<file path="src/rtl/nabp_mapper_pkg.sv">
// Shared types and defaults for the multi-channel projection mapper.
package nabp_mapper_pkg;

    typedef enum logic [1:0] {
        IDLE    = 2'd0,
        READY   = 2'd1,
        MAPPING = 2'd2
    } map_state_e;

    localparam int DEF_NUM_CHANNELS = 4;
    localparam int DEF_LINE_SIZE    = 256;
    localparam int DEF_S_WIDTH      = 9;
    localparam int DEF_FRAC_WIDTH   = 8;
    localparam int DEF_ACCU_WIDTH   = 18;

    // Per-cycle commands broadcast from the shared FSM to every lane
    typedef struct packed {
        logic load;
        logic start;
        logic step;
        logic upd;
    } lane_ctrl_t;

    function automatic int range_limit(input int line_size, input int frac_width);
        return line_size << frac_width;
    endfunction

endpackage

</file>
<file path="src/rtl/nabp_mapper_lane.sv">
// One mapping channel: held seed/step, accumulator, range check and output register.
// NABP_MAPPER_CLAMP_EN selects saturation instead of zeroing for out-of-range addresses.
module nabp_mapper_lane
    import nabp_mapper_pkg::*;
#(
    parameter int LINE_SIZE  = DEF_LINE_SIZE,
    parameter int S_WIDTH    = DEF_S_WIDTH,
    parameter int FRAC_WIDTH = DEF_FRAC_WIDTH,
    parameter int ACCU_WIDTH = DEF_ACCU_WIDTH
) (
    input  logic                  clk,
    input  logic                  reset_n,
    input  lane_ctrl_t            ctrl,
    input  logic [ACCU_WIDTH-1:0] accu_init,
    input  logic [ACCU_WIDTH-1:0] accu_base,
    output logic [S_WIDTH-1:0]    s_val,
    output logic                  s_valid
);

    localparam logic signed [ACCU_WIDTH-1:0] LIMIT =
        ACCU_WIDTH'(range_limit(LINE_SIZE, FRAC_WIDTH));
    localparam logic [S_WIDTH-1:0] S_MAX = S_WIDTH'(LINE_SIZE - 1);

    logic signed [ACCU_WIDTH-1:0] init_q;
    logic signed [ACCU_WIDTH-1:0] base_q;
    logic signed [ACCU_WIDTH-1:0] accu;
    logic                         in_range;
    logic [S_WIDTH-1:0]           s_next;

    always_ff @(posedge clk or negedge reset_n) begin
        if (!reset_n) begin
            init_q <= '0;
            base_q <= '0;
            accu   <= '0;
        end else begin
            if (ctrl.load) begin
                init_q <= accu_init;
                base_q <= accu_base;
            end
            // Wrapping two's-complement add; legal parameter sizing keeps it from wrapping
            if (ctrl.start)
                accu <= init_q;
            else if (ctrl.step)
                accu <= accu + base_q;
        end
    end

    always_comb begin
        in_range = !accu[ACCU_WIDTH-1] && (accu < LIMIT);
        s_next   = '0;
        if (in_range)
            s_next = accu[FRAC_WIDTH +: S_WIDTH];
`ifdef NABP_MAPPER_CLAMP_EN
        else if (!accu[ACCU_WIDTH-1])
            s_next = S_MAX;
`endif
    end

    always_ff @(posedge clk or negedge reset_n) begin
        if (!reset_n) begin
            s_val   <= '0;
            s_valid <= 1'b0;
        end else if (ctrl.upd) begin
            s_val   <= s_next;
            s_valid <= in_range;
        end else begin
            s_valid <= 1'b0;
        end
    end

endmodule

</file>
<file path="src/rtl/nabp_multi_mapper.sv">
// Shared shifter-handshake FSM driving NUM_CHANNELS mapper lanes in lockstep.
// Build option NABP_MAPPER_CLAMP_EN is handled inside the lanes.
module nabp_multi_mapper
    import nabp_mapper_pkg::*;
#(
    parameter int NUM_CHANNELS = DEF_NUM_CHANNELS,
    parameter int LINE_SIZE    = DEF_LINE_SIZE,
    parameter int S_WIDTH      = DEF_S_WIDTH,
    parameter int FRAC_WIDTH   = DEF_FRAC_WIDTH,
    parameter int ACCU_WIDTH   = DEF_ACCU_WIDTH
) (
    input  logic                               clk,
    input  logic                               reset_n,
    input  logic                               mp_load,
    input  logic [NUM_CHANNELS*ACCU_WIDTH-1:0] mp_accu_init,
    input  logic [NUM_CHANNELS*ACCU_WIDTH-1:0] mp_accu_base,
    input  logic                               sh_kick,
    input  logic                               sh_shift_enable,
    input  logic                               sh_done,
    output logic                               sh_ack,
    output logic                               mp_ready,
    output logic [NUM_CHANNELS*S_WIDTH-1:0]    rm_s_val,
    output logic [NUM_CHANNELS-1:0]            rm_s_valid
);

    map_state_e state;
    logic       accu_vld;
    lane_ctrl_t ctrl;

    // accu_vld marks accumulator contents belonging to a pass; it outlives MAPPING
    // by one cycle so a step taken together with sh_done still reaches the outputs.
    always_ff @(posedge clk or negedge reset_n) begin
        if (!reset_n) begin
            state    <= IDLE;
            sh_ack   <= 1'b0;
            mp_ready <= 1'b0;
            accu_vld <= 1'b0;
        end else begin
            case (state)
                IDLE: begin
                    accu_vld <= 1'b0;
                    if (mp_load) begin
                        state    <= READY;
                        mp_ready <= 1'b1;
                    end
                end
                READY: begin
                    accu_vld <= sh_kick && !mp_load;
                    if (!mp_load && sh_kick) begin
                        state    <= MAPPING;
                        sh_ack   <= 1'b1;
                        mp_ready <= 1'b0;
                    end
                end
                MAPPING: begin
                    accu_vld <= 1'b1;
                    if (sh_done) begin
                        state    <= READY;
                        sh_ack   <= 1'b0;
                        mp_ready <= 1'b1;
                    end
                end
                default: begin
                    state    <= IDLE;
                    sh_ack   <= 1'b0;
                    mp_ready <= 1'b0;
                    accu_vld <= 1'b0;
                end
            endcase
        end
    end

    always_comb begin
        ctrl       = '0;
        ctrl.load  = mp_load && (state != MAPPING);
        ctrl.start = (state == READY) && sh_kick && !mp_load;
        ctrl.step  = (state == MAPPING) && sh_shift_enable;
        ctrl.upd   = accu_vld;
    end

    for (genvar i = 0; i < NUM_CHANNELS; i++) begin : g_lane
        nabp_mapper_lane #(
            .LINE_SIZE (LINE_SIZE),
            .S_WIDTH   (S_WIDTH),
            .FRAC_WIDTH(FRAC_WIDTH),
            .ACCU_WIDTH(ACCU_WIDTH)
        ) u_lane (
            .clk      (clk),
            .reset_n  (reset_n),
            .ctrl     (ctrl),
            .accu_init(mp_accu_init[i*ACCU_WIDTH +: ACCU_WIDTH]),
            .accu_base(mp_accu_base[i*ACCU_WIDTH +: ACCU_WIDTH]),
            .s_val    (rm_s_val[i*S_WIDTH +: S_WIDTH]),
            .s_valid  (rm_s_valid[i])
        );
    end

endmodule
</file>
<file path="config.mk">
export PLATFORM = asap7
export DESIGN_NAME = nabp_multi_mapper
export DESIGN_NICKNAME = d
export VERILOG_FILES = /design/src/rtl/nabp_mapper_pkg.sv /design/src/rtl/nabp_mapper_lane.sv /design/src/rtl/nabp_multi_mapper.sv
export SDC_FILE = /design/constraint.sdc
export NUM_CORES = 1
export LEC_CHECK = 0
export ABC_AREA = 1
export BUFFER_PORTS_ARGS = -buffer_cell BUFx2_ASAP7_75t_R
export CELL_PAD_IN_SITES_DETAIL_PLACEMENT = 1
export CELL_PAD_IN_SITES_GLOBAL_PLACEMENT = 1
export CORE_ASPECT_RATIO = 1.5
export CORE_MARGIN = 3
export CORE_UTILIZATION = 48
export CORNER = BC
export DETAILED_ROUTE_END_ITERATION = 8
export GPL_TIMING_DRIVEN = 0
export PLACE_DENSITY_LB_ADDON = 0.1
export SLEW_MARGIN = 0
export SYNTH_ARGS = -nofsm -noshare
export SYNTH_HDL_FRONTEND = slang
export SYNTH_SLANG_ARGS = --single-unit
export TNS_END_PERCENT = 30
</file>
<file path="constraint.sdc">
# times in ps, capacitances in fF
create_clock -name clk -period 225 [get_ports clk]
set_input_delay 22.5 -clock clk [delete_from_list [all_inputs] [get_ports clk]]
set_output_delay 22.5 -clock clk [all_outputs]
set_load 1 [all_outputs]
</file>
==> results.txt <==
Xor and xnor fraction of the mapped netlist area = 0.0756
DIE AREA = 783 sq um
Post-DP HPWL = 4.81 mm
Count of cell types in the netlist = 37
Root Driver = BUFx8
Required @ worst endpoint = 274 ps
Final hold slack = 5.20 ps
Placed cell count = 2254
Final period util = 0.996
Post-route antenna net violation count = 0
Crit-path cells = NOR2x1 > FAx1 > INVx1 > NAND2x1 > AOI21x1 > NAND2x1 > AND2x4 > OAI21x1 > AND2x2 > OAI21x1
Vias in the first global route = 18200
WL final = 7.03 mm
Total CTS buffers = 15
Setup WS post-layout = 0.879 ps
Post-synthesis simple-gate area fraction = 0.169
Top cells by area, synth = DFFASRHQNx1 (42%), NAND2x1 (8.7%), OA21x2 (6.5%)
Filler cell count = 3708
FFs w/ async S/R, synth = 1.00
Top cell type's share of synthesized area = 0.422
Critical Path AT = 273 ps
Area delta synth->final = 31.0%
Clk sinks = 256
Post-Synthesis Cells = 1610
Vias post-DR = 18400
Slew Limit Fails = 0
Vias per cell = 6.71
Post-Route Setup TNS = 0 ps
Pre-CTS WS = 1.27 ps
Top post-synthesis cells by count = DFFASRHQNx1 (256), NAND2x1 (228), INVx1 (210), OA21x2 (146), NOR2x1 (132)
Fin. Hold Viols = 0
Max cap viols = 0
Setup violators final = 0
Critical path class = flip-flop to flip-flop
Gr ovfl total = 0
Ant. Diodes = 0
Register bit total from synthesis = 256
Synth area leader = DFFASRHQNx1
Synth Cell Area = 230 sq um
Nets@finish = 2687
Min-Delay Path Class = input pin to flip-flop
Total GRT Usage = 0.105
Sequential fraction of the synthesis area = 0.422
Max H-tree Level = 1
Max rail drop VDD = 11.2 mV
Reg2reg setup slack = 0.9 ps
Drc violations = 0
Critical path fanouts, max = 3
IO Pins = 192
Wire per inst = 2.57 um
CP delay by family, top = simple AND/OR/NAND/NOR gates
Worst slew margin = 0.313
First-pass GRT wire length = 10.4 mm
Tmin final = 224 ps
Clk buf depth = 3
Crit-path slowest cell = DFFASRHQNx1
CP bufs+invs = 1
Die W = 23.9 um
Crit-path max cell delay = 50 ps
PD cells = 40300 nW/um^2
DRT iter0 DRCs = 257
IO Port Bufs = 187
CORE AREA = 472 sq um
Total power = 12100 uW
Most common flop cell mapped by yosys = DFFASRHQNx1
CTS tree = built
Main combinational cell family by area after synthesis = compound AO/OA/AOI/OAI gates
Area fraction in compound gates after synthesis = 0.242
RSZ-0062 raised after global routing = yes
FP Rows = 98
Starting density of the core = 0.488
Pleak = 0.156 uW
Largest net degree at the start of global routing = 81
Adder-cell share of the synthesized area = 0.0224
Status = complete, no violations
Synth Warn # = 1
Fin cells = 2736
Avg Cell Area, Syn = 0.143 sq um
Share of cells above drive strength 1 = 0.449
Skew final = 6.65 ps
DRT Pass-1 Iters = 4
Clock transition at path regs = 16 ps
Fmax achieved = 4.46 GHz
Worst-Skew Late Latency = 67 ps
Last weighted congestion value of the routability-driven placer = 0.577
Startpoint Class = flip-flop
Most frequent cell after synthesis = DFFASRHQNx1
Die height = 32.8 um
Tightest Pin Transition = 220 ps
Crit. End Element = flip-flop
[area by class of cell]
type                            instances  area (sq um)  share of cell area
Inverter                              217          9.65              0.0320
Buffer                                 73          6.46              0.0214
Tap cell                              196          5.72              0.0190
Multi-Input combinational cell       1062           117               0.388
Timing Repair Buffer                  648          48.3               0.160
Tie cell                              260          11.4              0.0378
Clock buffer                           21          5.23              0.0174
Clock inverter                          3         0.525             0.00174
Sequential cell                       256          97.0               0.322
[state kept, by name, summed over array words and instances (netlist names)]
signal / count
g_lane.u_lane.accu: 72
g_lane.u_lane.base_q: 72
g_lane.u_lane.init_q: 72
g_lane.u_lane.s_val: 32
g_lane.u_lane.s_valid: 4
state: 2
accu_vld: 1
sh_ack: 1
[power breakdown]
group	switching, uW	internal, uW
combinational	3910	3630
sequential	756	2550
clock	626	655
[worst paths after layout]
| check | start | to | cells past startpoint |
|---|---|---|---|
| worst max-delay path | g_lane[2].u_lane.accu[0]$_DFFE_PN0P_ | g_lane[2].u_lane.accu[12]$_DFFE_PN0P_ | 10 |
| worst min-delay path | mp_accu_init[71] | g_lane[3].u_lane.init_q[17]$_DFFE_PN0P_ | 5 |
| worst max register to register | g_lane[2].u_lane.accu[0]$_DFFE_PN0P_ | g_lane[2].u_lane.accu[12]$_DFFE_PN0P_ | 10 |
| worst min register to register | g_lane[1].u_lane.accu[1]$_DFFE_PN0P_ | g_lane[1].u_lane.accu[1]$_DFFE_PN0P_ | 1 |
| max in group asynchronous | reset_n | g_lane[0].u_lane.base_q[10]$_DFFE_PN0P_ | 6 |
| min in group asynchronous | reset_n | g_lane[3].u_lane.accu[11]$_DFFE_PN0P_ | 5 |
[through the flow]
step                cell area (sq um)  utilization
CTS                               300        0.636
finish                            301        0.639
global route                      301        0.639
global placement                  261        0.553
floorplan                         241            -
detailed placement                262        0.555
[logic make-up (layout without fill, tap and decap cells)]
family,count (synthesis),in the layout
buf+inv,290,962
flops,256,256
simple gates,435,435
xor+xnor,108,108
fa+ha+maj,37,37
compound gates,482,482
other cells,2,260
[placed cells by master (no fill, tap or decap), drive strengths merged, types with 33 or more instances in the layout]
| cell | n |
|---|---|
| AOI21 | 83 |
| DFFASRHQN | 256 |
| BUF | 742 |
| OA21 | 146 |
| NAND2 | 231 |
| AND2 | 51 |
| OAI21 | 113 |
| NOR2 | 138 |
| MAJ | 33 |
| XOR2 | 48 |
| AO21 | 38 |
| XNOR2 | 60 |
| INV | 219 |
| OA22 | 35 |
| TIEHI | 256 |
[worst register-to-register path, stage by stage, from the launching register on]
cell	delay (ps)
DFFASRHQNx1	50
NOR2x1	19
FAx1	20
INVx1	15
NAND2x1	16
AOI21x1	15
NAND2x1	18
AND2x4	18
OAI21x1	10
AND2x2	19
OAI21x1	8
[metal layers]
layer	vias up	wire length, um	track usage
M7	-	0	0
M6	0	0	0
M5	2	302	0.0283
M4	153	671	0.0271
M3	1018	3880	0.246
M2	10400	2180	0.202
M1	6757	-	-
[repair_timing]
item,CTS,global route
pin swaps,1,4
hold buffers,441,0
setup buffers,1,16
resized for setup,1,11
hold endpoints to repair,197,0
setup endpoints to repair,8,56
Power figures use the tool's default switching activity.
